**config.mk**
```make
export PLATFORM = asap7
export DESIGN_NAME = rename_map_table_flat
export DESIGN_NICKNAME = d
export VERILOG_FILES = /design/src/rtl/rename_map_table_if.sv /design/src/rtl/rename_map_table.sv /design/src/flat_wrapper.sv
export SDC_FILE = /design/constraint.sdc
export NUM_CORES = 2
export LEC_CHECK = 0
export BUFFER_PORTS_ARGS = -buffer_cell BUFx4_ASAP7_75t_R
export CAP_MARGIN = 10
export CORE_MARGIN = 0.75
export CORE_UTILIZATION = 45
export CORNER = WC
export CTS_CLUSTER_DIAMETER = 40
export CTS_CLUSTER_SIZE = 14
export DETAILED_ROUTE_END_ITERATION = 7
export GPL_TIMING_DRIVEN = 0
export PLACE_DENSITY = 0.68
export SLEW_MARGIN = 20
export SYNTH_ARGS = -nofsm -noshare
export SYNTH_HDL_FRONTEND = slang
export SYNTH_SLANG_ARGS = --single-unit
export TNS_END_PERCENT = 50
```
**constraint.sdc**
```tcl
# times in ps, capacitances in fF
create_clock -name clk -period 2800 [get_ports clk]
set_clock_uncertainty 15 [all_clocks]
set_input_delay 560 -clock clk [delete_from_list [all_inputs] [get_ports clk]]
set_output_delay 560 -clock clk [all_outputs]
set_load 3 [all_outputs]
```
**src/rtl/rename_map_table_if.sv**
```systemverilog
// Rename map table port bundle: rename request/response, free-list handshake,
// checkpoint control and performance counters.
interface rename_map_table_if #(
  parameter int ARCH_REGS  = 32,
  parameter int PHYS_W     = 8,
  parameter int CKPT_DEPTH = 8
);
  localparam int AW = $clog2(ARCH_REGS);
  localparam int CW = $clog2(CKPT_DEPTH);

  logic              rn_valid;
  logic              rn_ready;
  logic [AW-1:0]     rs1_addr;
  logic [AW-1:0]     rs2_addr;
  logic              use_rs1;
  logic              use_rs2;
  logic [AW-1:0]     rd_addr;
  logic              rd_we;

  logic [PHYS_W-1:0] free_phys;
  logic              free_valid;
  logic              free_pop;

  logic              ckpt_save;
  logic              restore_valid;
  logic [CW-1:0]     restore_id;
  logic              ckpt_release;
  logic              ckpt_full;

  logic              out_valid;
  logic [PHYS_W-1:0] ps1;
  logic [PHYS_W-1:0] ps2;
  logic [PHYS_W-1:0] pd;
  logic [PHYS_W-1:0] old_pd;
  logic [AW-1:0]     rd_arch;
  logic [CW-1:0]     ckpt_id;
  logic [31:0]       perf_rename_cnt;
  logic [31:0]       perf_stall_cnt;

  modport master (
    output rn_valid, rs1_addr, rs2_addr, use_rs1, use_rs2, rd_addr, rd_we,
           free_phys, free_valid, ckpt_save, restore_valid, restore_id, ckpt_release,
    input  rn_ready, free_pop, ckpt_full, out_valid, ps1, ps2, pd, old_pd,
           rd_arch, ckpt_id, perf_rename_cnt, perf_stall_cnt
  );

  modport slave (
    input  rn_valid, rs1_addr, rs2_addr, use_rs1, use_rs2, rd_addr, rd_we,
           free_phys, free_valid, ckpt_save, restore_valid, restore_id, ckpt_release,
    output rn_ready, free_pop, ckpt_full, out_valid, ps1, ps2, pd, old_pd,
           rd_arch, ckpt_id, perf_rename_cnt, perf_stall_cnt
  );
endinterface

```
**src/rtl/rename_map_table.sv**
```systemverilog
// Register alias table with a circular buffer of branch checkpoints.
// Optional performance counters are built when RMT_PERF_CNT_EN is defined.
module rename_map_table #(
  parameter int ARCH_REGS  = 32,
  parameter int PHYS_W     = 8,
  parameter int CKPT_DEPTH = 8
) (
  input logic               clk,
  input logic               reset,
  rename_map_table_if.slave bus
);
  localparam int AW = $clog2(ARCH_REGS);
  localparam int CW = $clog2(CKPT_DEPTH);

  localparam logic [PHYS_W-1:0] NONE       = '1;
  localparam logic [0:0]        ST_RUN     = 1'b0;
  localparam logic [0:0]        ST_RECOVER = 1'b1;

  typedef logic [PHYS_W-1:0] tag_t;

  tag_t          map_q  [ARCH_REGS];
  tag_t          map_d  [ARCH_REGS];
  tag_t          slot_q [CKPT_DEPTH][ARCH_REGS];
  tag_t          slot_d [CKPT_DEPTH][ARCH_REGS];
  logic [CW-1:0] head_q, head_d;
  logic [CW-1:0] tail_q, tail_d;
  logic [CW:0]   count_q, count_d;
  logic [0:0]    state_q, state_d;

  logic          out_valid_q, out_valid_d;
  tag_t          ps1_q, ps1_d;
  tag_t          ps2_q, ps2_d;
  tag_t          pd_q, pd_d;
  tag_t          old_pd_q, old_pd_d;
  logic [AW-1:0] rd_arch_q, rd_arch_d;
  logic [CW-1:0] ckpt_id_q, ckpt_id_d;

  logic          need_phys;
  logic          ckpt_full;
  logic          rn_ready;
  logic          accept;
  logic          save_ok;
  logic          release_ok;
  logic [CW-1:0] restore_off;
  logic          restore_hit;

  // A restore only counts when its slot lies in the live window head..tail-1.
  always_comb begin
    need_phys   = bus.rd_we && (bus.rd_addr != '0);
    ckpt_full   = (count_q == (CW+1)'(CKPT_DEPTH));
    restore_off = bus.restore_id - head_q;
    restore_hit = bus.restore_valid && ({1'b0, restore_off} < count_q);
    rn_ready    = (state_q == ST_RUN) && !bus.restore_valid &&
                  (!need_phys || bus.free_valid) && (!bus.ckpt_save || !ckpt_full);
    accept      = bus.rn_valid && rn_ready;
    save_ok     = accept && bus.ckpt_save;
    release_ok  = bus.ckpt_release && (count_q != '0) && !restore_hit;
  end

  always_comb begin
    map_d   = map_q;
    slot_d  = slot_q;
    head_d  = head_q;
    tail_d  = tail_q;
    count_d = count_q;
    state_d = ST_RUN;
    if (restore_hit) begin
      map_d   = slot_q[bus.restore_id];
      tail_d  = bus.restore_id + CW'(1);
      count_d = {1'b0, restore_off} + (CW+1)'(1);
      state_d = ST_RECOVER;
    end else begin
      if (accept && need_phys) begin
        map_d[bus.rd_addr] = bus.free_phys;
      end
      // The checkpoint captures the map including this instruction's own rename.
      if (save_ok) begin
        slot_d[tail_q] = map_d;
        tail_d         = tail_q + CW'(1);
      end
      if (release_ok) begin
        head_d = head_q + CW'(1);
      end
      count_d = count_q + (CW+1)'(save_ok) - (CW+1)'(release_ok);
    end
  end

  // Sources read the map as it stood before this cycle's destination update.
  always_comb begin
    out_valid_d = accept;
    ps1_d       = ps1_q;
    ps2_d       = ps2_q;
    pd_d        = pd_q;
    old_pd_d    = old_pd_q;
    rd_arch_d   = rd_arch_q;
    ckpt_id_d   = ckpt_id_q;
    if (accept) begin
      ps1_d     = bus.use_rs1 ? map_q[bus.rs1_addr] : NONE;
      ps2_d     = bus.use_rs2 ? map_q[bus.rs2_addr] : NONE;
      pd_d      = need_phys ? bus.free_phys : NONE;
      old_pd_d  = need_phys ? map_q[bus.rd_addr] : NONE;
      rd_arch_d = bus.rd_addr;
      ckpt_id_d = tail_q;
    end
  end

  always_ff @(posedge clk or posedge reset) begin
    if (reset) begin
      for (int i = 0; i < ARCH_REGS; i++) begin
        map_q[i] <= PHYS_W'(i);
      end
      head_q      <= '0;
      tail_q      <= '0;
      count_q     <= '0;
      state_q     <= ST_RUN;
      out_valid_q <= 1'b0;
      ps1_q       <= '0;
      ps2_q       <= '0;
      pd_q        <= '0;
      old_pd_q    <= '0;
      rd_arch_q   <= '0;
      ckpt_id_q   <= '0;
    end else begin
      map_q       <= map_d;
      head_q      <= head_d;
      tail_q      <= tail_d;
      count_q     <= count_d;
      state_q     <= state_d;
      out_valid_q <= out_valid_d;
      ps1_q       <= ps1_d;
      ps2_q       <= ps2_d;
      pd_q        <= pd_d;
      old_pd_q    <= old_pd_d;
      rd_arch_q   <= rd_arch_d;
      ckpt_id_q   <= ckpt_id_d;
    end
  end

  // Checkpoint storage is only meaningful once written, so it carries no reset.
  always_ff @(posedge clk) begin
    slot_q <= slot_d;
  end

`ifdef RMT_PERF_CNT_EN
  logic [31:0] perf_rename_q, perf_rename_d;
  logic [31:0] perf_stall_q, perf_stall_d;

  always_comb begin
    perf_rename_d = perf_rename_q + 32'(accept);
    perf_stall_d  = perf_stall_q + 32'(bus.rn_valid && !rn_ready);
  end

  always_ff @(posedge clk or posedge reset) begin
    if (reset) begin
      perf_rename_q <= '0;
      perf_stall_q  <= '0;
    end else begin
      perf_rename_q <= perf_rename_d;
      perf_stall_q  <= perf_stall_d;
    end
  end

  assign bus.perf_rename_cnt = perf_rename_q;
  assign bus.perf_stall_cnt  = perf_stall_q;
`else
  assign bus.perf_rename_cnt = '0;
  assign bus.perf_stall_cnt  = '0;
`endif

  assign bus.rn_ready  = rn_ready;
  assign bus.free_pop  = accept && need_phys;
  assign bus.ckpt_full = ckpt_full;
  assign bus.out_valid = out_valid_q;
  assign bus.ps1       = ps1_q;
  assign bus.ps2       = ps2_q;
  assign bus.pd        = pd_q;
  assign bus.old_pd    = old_pd_q;
  assign bus.rd_arch   = rd_arch_q;
  assign bus.ckpt_id   = ckpt_id_q;
endmodule

```
**src/flat_wrapper.sv**
```systemverilog
// flat-port wrapper written by rule: the top's interface ports become plain ports
module rename_map_table_flat 
#(
  parameter int ARCH_REGS  = 32,
  parameter int PHYS_W     = 8,
  parameter int CKPT_DEPTH = 8
)
  (clk, reset, bus_rn_valid, bus_rs1_addr, bus_rs2_addr, bus_use_rs1, bus_use_rs2, bus_rd_addr, bus_rd_we, bus_free_phys, bus_free_valid, bus_ckpt_save, bus_restore_valid, bus_restore_id, bus_ckpt_release, bus_rn_ready, bus_free_pop, bus_ckpt_full, bus_out_valid, bus_ps1, bus_ps2, bus_pd, bus_old_pd, bus_rd_arch, bus_ckpt_id, bus_perf_rename_cnt, bus_perf_stall_cnt);
  rename_map_table_if #(.ARCH_REGS(ARCH_REGS), .PHYS_W(PHYS_W), .CKPT_DEPTH(CKPT_DEPTH)) bus_i ();
  input logic clk;
  input logic reset;
  input wire logic [$bits(bus_i.rn_valid)-1:0] bus_rn_valid;
  input wire logic [$bits(bus_i.rs1_addr)-1:0] bus_rs1_addr;
  input wire logic [$bits(bus_i.rs2_addr)-1:0] bus_rs2_addr;
  input wire logic [$bits(bus_i.use_rs1)-1:0] bus_use_rs1;
  input wire logic [$bits(bus_i.use_rs2)-1:0] bus_use_rs2;
  input wire logic [$bits(bus_i.rd_addr)-1:0] bus_rd_addr;
  input wire logic [$bits(bus_i.rd_we)-1:0] bus_rd_we;
  input wire logic [$bits(bus_i.free_phys)-1:0] bus_free_phys;
  input wire logic [$bits(bus_i.free_valid)-1:0] bus_free_valid;
  input wire logic [$bits(bus_i.ckpt_save)-1:0] bus_ckpt_save;
  input wire logic [$bits(bus_i.restore_valid)-1:0] bus_restore_valid;
  input wire logic [$bits(bus_i.restore_id)-1:0] bus_restore_id;
  input wire logic [$bits(bus_i.ckpt_release)-1:0] bus_ckpt_release;
  output wire logic [$bits(bus_i.rn_ready)-1:0] bus_rn_ready;
  output wire logic [$bits(bus_i.free_pop)-1:0] bus_free_pop;
  output wire logic [$bits(bus_i.ckpt_full)-1:0] bus_ckpt_full;
  output wire logic [$bits(bus_i.out_valid)-1:0] bus_out_valid;
  output wire logic [$bits(bus_i.ps1)-1:0] bus_ps1;
  output wire logic [$bits(bus_i.ps2)-1:0] bus_ps2;
  output wire logic [$bits(bus_i.pd)-1:0] bus_pd;
  output wire logic [$bits(bus_i.old_pd)-1:0] bus_old_pd;
  output wire logic [$bits(bus_i.rd_arch)-1:0] bus_rd_arch;
  output wire logic [$bits(bus_i.ckpt_id)-1:0] bus_ckpt_id;
  output wire logic [$bits(bus_i.perf_rename_cnt)-1:0] bus_perf_rename_cnt;
  output wire logic [$bits(bus_i.perf_stall_cnt)-1:0] bus_perf_stall_cnt;
  assign bus_i.rn_valid = bus_rn_valid;
  assign bus_i.rs1_addr = bus_rs1_addr;
  assign bus_i.rs2_addr = bus_rs2_addr;
  assign bus_i.use_rs1 = bus_use_rs1;
  assign bus_i.use_rs2 = bus_use_rs2;
  assign bus_i.rd_addr = bus_rd_addr;
  assign bus_i.rd_we = bus_rd_we;
  assign bus_i.free_phys = bus_free_phys;
  assign bus_i.free_valid = bus_free_valid;
  assign bus_i.ckpt_save = bus_ckpt_save;
  assign bus_i.restore_valid = bus_restore_valid;
  assign bus_i.restore_id = bus_restore_id;
  assign bus_i.ckpt_release = bus_ckpt_release;
  assign bus_rn_ready = bus_i.rn_ready;
  assign bus_free_pop = bus_i.free_pop;
  assign bus_ckpt_full = bus_i.ckpt_full;
  assign bus_out_valid = bus_i.out_valid;
  assign bus_ps1 = bus_i.ps1;
  assign bus_ps2 = bus_i.ps2;
  assign bus_pd = bus_i.pd;
  assign bus_old_pd = bus_i.old_pd;
  assign bus_rd_arch = bus_i.rd_arch;
  assign bus_ckpt_id = bus_i.ckpt_id;
  assign bus_perf_rename_cnt = bus_i.perf_rename_cnt;
  assign bus_perf_stall_cnt = bus_i.perf_stall_cnt;
  rename_map_table #(.ARCH_REGS(ARCH_REGS), .PHYS_W(PHYS_W), .CKPT_DEPTH(CKPT_DEPTH)) u_core (.clk(clk), .reset(reset), .bus(bus_i));
endmodule
```
==> Word level (Yosys, flattened, before mapping) <==
Index checks and enable logic that the tools add are counted.
{ "classes": {"n_bitwise": 7, "reduce_logical": 24, "addsub": 7, "n_lt_le_gt_ge": 8, "n_eq_ne": 1, "muxes": 29} }
{ "op_table": {"columns": ["operator", "count"], "rows": [
  ["2048-bit bitwise mux", 1],
  ["256-bit two-way mux", 6],
  ["256-bit binary-select mux with 3-bit select", 1],
  ["256-bit demux with 3-bit select", 1],
  ["256-bit bitwise mux", 1],
  ["8-bit binary-select mux with 5-bit select", 3],
  ["8-bit two-way mux", 11],
  ["8-bit demux with 5-bit select", 1],
  ["6-bit >= comparator, second input constant", 3],
  ["5-bit NOT with 6-bit output", 3],
  ["1-bit logical AND", 12],
  ["3-bit by 1-bit adder with 3-bit output, second input constant", 3],
  ["4-bit >= comparator, second input constant", 2],
  ["3-bit NOT with 4-bit output", 2],
  ["6-bit by 1-bit < comparator with 1-bit output, second input constant", 1],
  ["3-bit two-way mux", 2],
  ["1-bit zero test", 5],
  ["5-bit nonzero test", 1],
  ["3-bit by 1-bit adder with 4-bit output, second input constant", 1],
  ["4-bit by 1-bit adder with 4-bit output", 1],
  ["4-bit == test, second input constant", 1],
  ["3-bit by 4-bit < comparator with 1-bit output", 1],
  ["4-bit by 1-bit < comparator with 1-bit output, second input constant", 1],
  ["4-bit two-way mux", 1],
  ["8 further kinds", 11]
]} }
{ "word_totals": {"output_inout_bits": 108, "regBits": 2356} }

==> Depth between registers and ports, before layout <==
{ "depth": {"ltp_word": 11, "depth_mapped": 16, "depth_no_buf": 12} }

==> Worst setup path after synthesis <==
Ideal clock, no wire load.
{ "synth_timing": {"path_type": "input to register", "from": "input bus_restore_id[1]", "to": "register u_core.count_q[2]", "slack_ps": 1382.5, "arrival_time_ps": 1368.4, "path_stages": 16, "n_path_buf": 4, "path_cell_list": "BUFx2 > BUFx2 > BUFx2 > BUFx2 > INVx1 > FAx1 > AO211x2 > OA21x2 > AOI211x1 > OR3x1 > OA21x2 > OR2x2 > FAx1 > XNOR2x2 > XNOR2x2 > OA21x2"} }
{ "synth_via": {"elab_chain_len": 7, "word_cells_on_any_way": 8} }
{ "synth_lines": {"columns": ["item", "line_no", "text"], "rows": [
  ["from (decl)", "flat_wrapper.sv:23", "input wire logic [$bits(bus_i.restore_id)-1:0] bus_restore_id;"],
  ["3-bit subtractor *", "rename_map_table.sv:51", "restore_off = bus.restore_id - head_q;"],
  ["3-bit by 4-bit < comparator with 1-bit output", "rename_map_table.sv:52", "restore_hit = bus.restore_valid && ({1'b0, restore_off} < count_q);"],
  ["1-bit logical AND", "rename_map_table.sv:52", null],
  ["1-bit zero test", "rename_map_table.sv:57", "release_ok = bus.ckpt_release && (count_q != '0) && !restore_hit;"],
  ["1-bit logical AND", "rename_map_table.sv:57", null],
  ["4-bit by 1-bit subtractor with 4-bit output", "rename_map_table.sv:84", "count_d = count_q + (CW+1)'(save_ok) - (CW+1)'(release_ok);"],
  ["4-bit two-way mux *", "rename_map_table.sv:67", "if (restore_hit) begin"],
  ["named net u_core.count_d[2]", "rename_map_table.sv:27", "logic [CW:0] count_q, count_d;"],
  ["to (signal assigned)", "rename_map_table.sv:127", "count_q <= count_d;"],
  ["to (decl)", "rename_map_table.sv:27", null]
]} }
The timed path passes the listed nets; every way through them passes the cells marked *.
A chain may end at the register's enable or synchronous reset.

==> Final worst setup path <==
{ "layout_timing": {"from": "input bus_rd_addr[3]", "to": "output bus_rn_ready"} }
{ "layout_via": {"elab_chain_len": 6} }
{ "layout_lines": {"columns": ["item", "line_no", "text"], "rows": [
  ["from (decl)", "flat_wrapper.sv:17", "input wire logic [$bits(bus_i.rd_addr)-1:0] bus_rd_addr;"],
  ["5-bit nonzero test", "rename_map_table.sv:49", "need_phys = bus.rd_we && (bus.rd_addr != '0);"],
  ["1-bit logical AND", "rename_map_table.sv:49", null],
  ["1-bit zero test", "rename_map_table.sv:54", "(!need_phys || bus.free_valid) && (!bus.ckpt_save || !ckpt_full);"],
  ["1-bit logical OR", "rename_map_table.sv:54", null],
  ["1-bit logical AND", "rename_map_table.sv:53", "rn_ready = (state_q == ST_RUN) && !bus.restore_valid &&"],
  ["1-bit logical AND", "rename_map_table.sv:54", null],
  ["to (decl)", "flat_wrapper.sv:25", "output wire logic [$bits(bus_i.rn_ready)-1:0] bus_rn_ready;"]
]} }
Every way passes these cells.

==> results by group <==
Outcome
  – Status: finished, final reports clean

Clocking
  – Clk sinks: 2356
  – CTS max path bufs: 4
  – Insertion delay to the later sink of the worst-skew pair: between 150 and 200 ps
  – CTS root buf: BUFx16f
  – Resize count post-CTS: 0
  – CTS tree: built
  – TritonCTS Buffers: 190
  – CTS clock-pin slew for the worst setup and hold paths: 20 ps
  – CTS Hold Bufs: 0
  – CTS H-tree depth: 4
  – # Post-CTS Setup Buffers: 0

Synthesis
  – Post-synthesis share of cell area spent on xor and xnor gates: 0.130%
  – Synth top area share: between 30% and 40%
  – Post-synthesis simple-gate area fraction: between 20 and 25%
  – Leading area contributor after synthesis: DFFHQNx1
  – Post-synthesis adder-cell area fraction: 0.0311%
  – Largest family of logic cells by synthesized area: compound AO/OA/AOI/OAI gates
  – Synth top area cells: DFFHQNx1 (34%), NAND2x1 (18%), OA21x2 (13%), OA211x2 (9.5%), DFFASRHQNx1 (6.7%)
  – Synth Warn #: 1
  – Synthesized netlist cell count: 13800
  – Seq/Total Area, Yosys: between 40 and 50%
  – Post-Syn Area per Cell: 0.125 µm²
  – FF+latch count, synth: 2356
  – Prevailing post-synth register cell: DFFHQNx1
  – Post-synthesis compound-gate area fraction: 25.4%
  – Synth cell types: 36
  – Async S/R FF share, synth: between 10% and 20%
  – Mapped Area: 1730 µm²

GRT
  – First-pass GRT wire length: ~76000 µm
  – Overall global routing resource usage: between 10% and 20%
  – Vias in the first global route: around 110k
  – Global route total overflow: 0
  – Largest net degree at the start of global routing: 30

Die
  – Die width: 63.5 µm
  – Die height: 63.5 µm
  – Die Area: approximately 4000 µm²
  – Total core area: 3830 µm²
  – Initial core utilization: about 45%
  – Io pins: between 100 and 150
  – Cell Rows: around 230

Setup path
  – Worst path required time: approximately 2200 ps
  – CP top delay family: simple AND/OR/NAND/NOR gates
  – Startpoint types: input pin
  – CP bufs+invs: 3
  – Cell Chain, Critical Path: BUFx4, OR5x1, NAND2x1, OA21x2, BUFx2, AND3x1, BUFx4
  – Crit path max fanout: 9
  – Crit path DAT: roughly 1000 ps
  – CP max-delay cell: OR5x1
  – Critical Path Sink Type: output port
  – Slowest stage delay, CP: 109 ps
  – CP Class: in -> out
  – CP dominant cell by count: BUFx4

Finish
  – Util after Layout: roughly half
  – Most common cell after layout, fill and taps aside: NAND2x1
  – Area occupied by multi-input gates: 860 µm²
  – Sequential Area: slightly above 700 µm²
  – Area Overhead vs Synth: 7.83%
  – Ant diodes: 0
  – Most frequent cells in the layout: NAND2x1 (3574), OA21x2 (2243), DFFHQNx1 (2048), OA211x2 (1408), INVx1 (1293)
  – Design area: 1870 µm²
  – Final instance count without filler cells: 15200
  – Share of layout cells above drive strength 1: a little over a third
  – Final #Nets: approximately 15000
  – Fillcell total: between 15000 and 20000

Power
  – Maximum vdd ir drop: 0.881 mV
  – Leakage: 21600 nW
  – Power density cells: 2130 nW/µm²
  – P_int: 2.72 mW
  – Clock power share: between 20% and 30%
  – Combinational Power Share: a little over a third
  – Total power: 3.99 mW
  – Sw Share: 31.3%
  – Sw power: around 1.2 mW
  – Fraction of power consumed by sequential logic: 42.9%

Timing
  – WHS: 70.9 ps
  – Final setup fails: 0
  – PnR worst setup slack: 1199 ps
  – Max-slew headroom: 38.2%
  – Max-slew violation count: 0
  – Setup TNS: 0 ps
  – Highest clock rate: between 0.6 and 0.7 GHz
  – RSZ-0062 raised after global routing: no
  – Final cycle utilization of the critical path: 57.2%
  – Worst slew pin tran: 198 ps
  – Final hold viol count: 0
  – Minimum clock period: 1601 ps

Worst hold path
  – Hold WC Path Type: reg -> reg

Route
  – DR vias/cell: 8.78
  – Wirelength per Cell: ~3.7 µm
  – Residual DRC: 0
  – Final WL: around 56000 µm
  – M3 Wirelength: 25300 µm
  – M4 wire length: a little under 9000 µm
  – Top Metal Used: M6
  – Number of DRC markers in iteration 0: 3667
  – 1st-pass router iterations: 8
  – M2 Wirelength: 19000 µm
  – Via count: 134000
  – Routed Antenna Nets: 0

Place
  – IO Port Bufs: 71
  – Gpl congestion: 0.751
  – Placed cell count: 15000
  – Pre-CTS setup slack: 1086 ps
  – Final HPWL DP: 41200 µm
  – Post-placement cell area: 1780 µm²

Job
  – # Max-Cap Violations: 0
==> per-layer routing <==
metal | track usage [%] | vias to the layer above
M7 | 0 | -
M6 | 0.0778 | 0
M5 | 4.67 | 101
M4 | 7.20 | 1454
M3 | 30.4 | 11100
M2 | 35.9 | 74300
M1 | - | 46800
==> cells in the mapped netlist (all sizes together), types with 2 or more instances <==
cell type / count
AND2: 8
AND3: 453
AND4: 6
AO21: 475
AOI22: 16
BUF: 1236
DFFASRHQN: 308
DFFHQN: 2048
FA: 2
INV: 1296
NAND2: 3574
NOR2: 13
OA21: 2243
OA211: 1408
OA22: 10
OAI21: 4
OR2: 3
OR3: 680
OR4: 19
OR5: 10
XNOR2: 9
XOR2: 5
==> flip-flops by register name (all words and copies together), names as in the netlist <==
name	flops
u_core.bus.ps2	8
u_core.bus.ckpt_id	3
u_core.bus.ps1	8
u_core.state_q	1
u_core.count_q	4
u_core.bus.out_valid	1
u_core.tail_q	3
u_core.map_q	256
u_core.bus.old_pd	8
u_core.head_q	3
u_core.bus.rd_arch	5
u_core.slot_q	2048
u_core.bus.pd	8
==> area by class of cell <==
class	count	area share [%]
inverters	1296	3.04
well taps	689	1.08
tie cells	372	0.871
multi-input cells	8945	46.1
plain buffers	1236	5.43
repair buffers	85	0.594
flip-flops and latches	2356	38.2
clock buffers	241	4.54
clock inverters	10	0.181
==> power by group through the flow <==
stage | clock [mW] | sequential (mW) | combinational [mW]
finish | 0.837 | 1.71 | 1.44
global route | 0.863 | 1.72 | 1.48
CTS | 0.836 | 1.70 | 1.41
detailed placement | 0 | 1.72 | 1.41
global placement | 0 | 1.73 | 1.40
floorplan | 0 | 1.68 | 1.18
==> logic make-up (layout without fill, tap and decap cells) <==
logic type,count (synthesis),in the layout
compound gates,4161,4161
xor+xnor,14,14
fa+ha+maj,3,3
buf+inv,2532,2868
flops,2356,2356
other cells,2,372
simple gates,4767,4767
==> worst paths after layout <==
check                      depth (start not counted)         startpoint                     to  slack, ps
setup reg to reg                                  13   u_core.head_q[0]      u_core.map_q[115]       1850
hold reg to reg                                    1  u_core.bus.ps2[5]      u_core.bus.ps2[5]         71
setup / recovery                                   7     bus_rd_addr[3]           bus_rn_ready       1199
min in group asynchronous                          2              reset      u_core.map_q[145]        412
max in group asynchronous                          8              reset  u_core.bus.rd_arch[0]       1987
hold / removal                                     1  u_core.bus.ps2[5]      u_core.bus.ps2[5]         71
No activity file was read; power rests on OpenSTA's default activity.
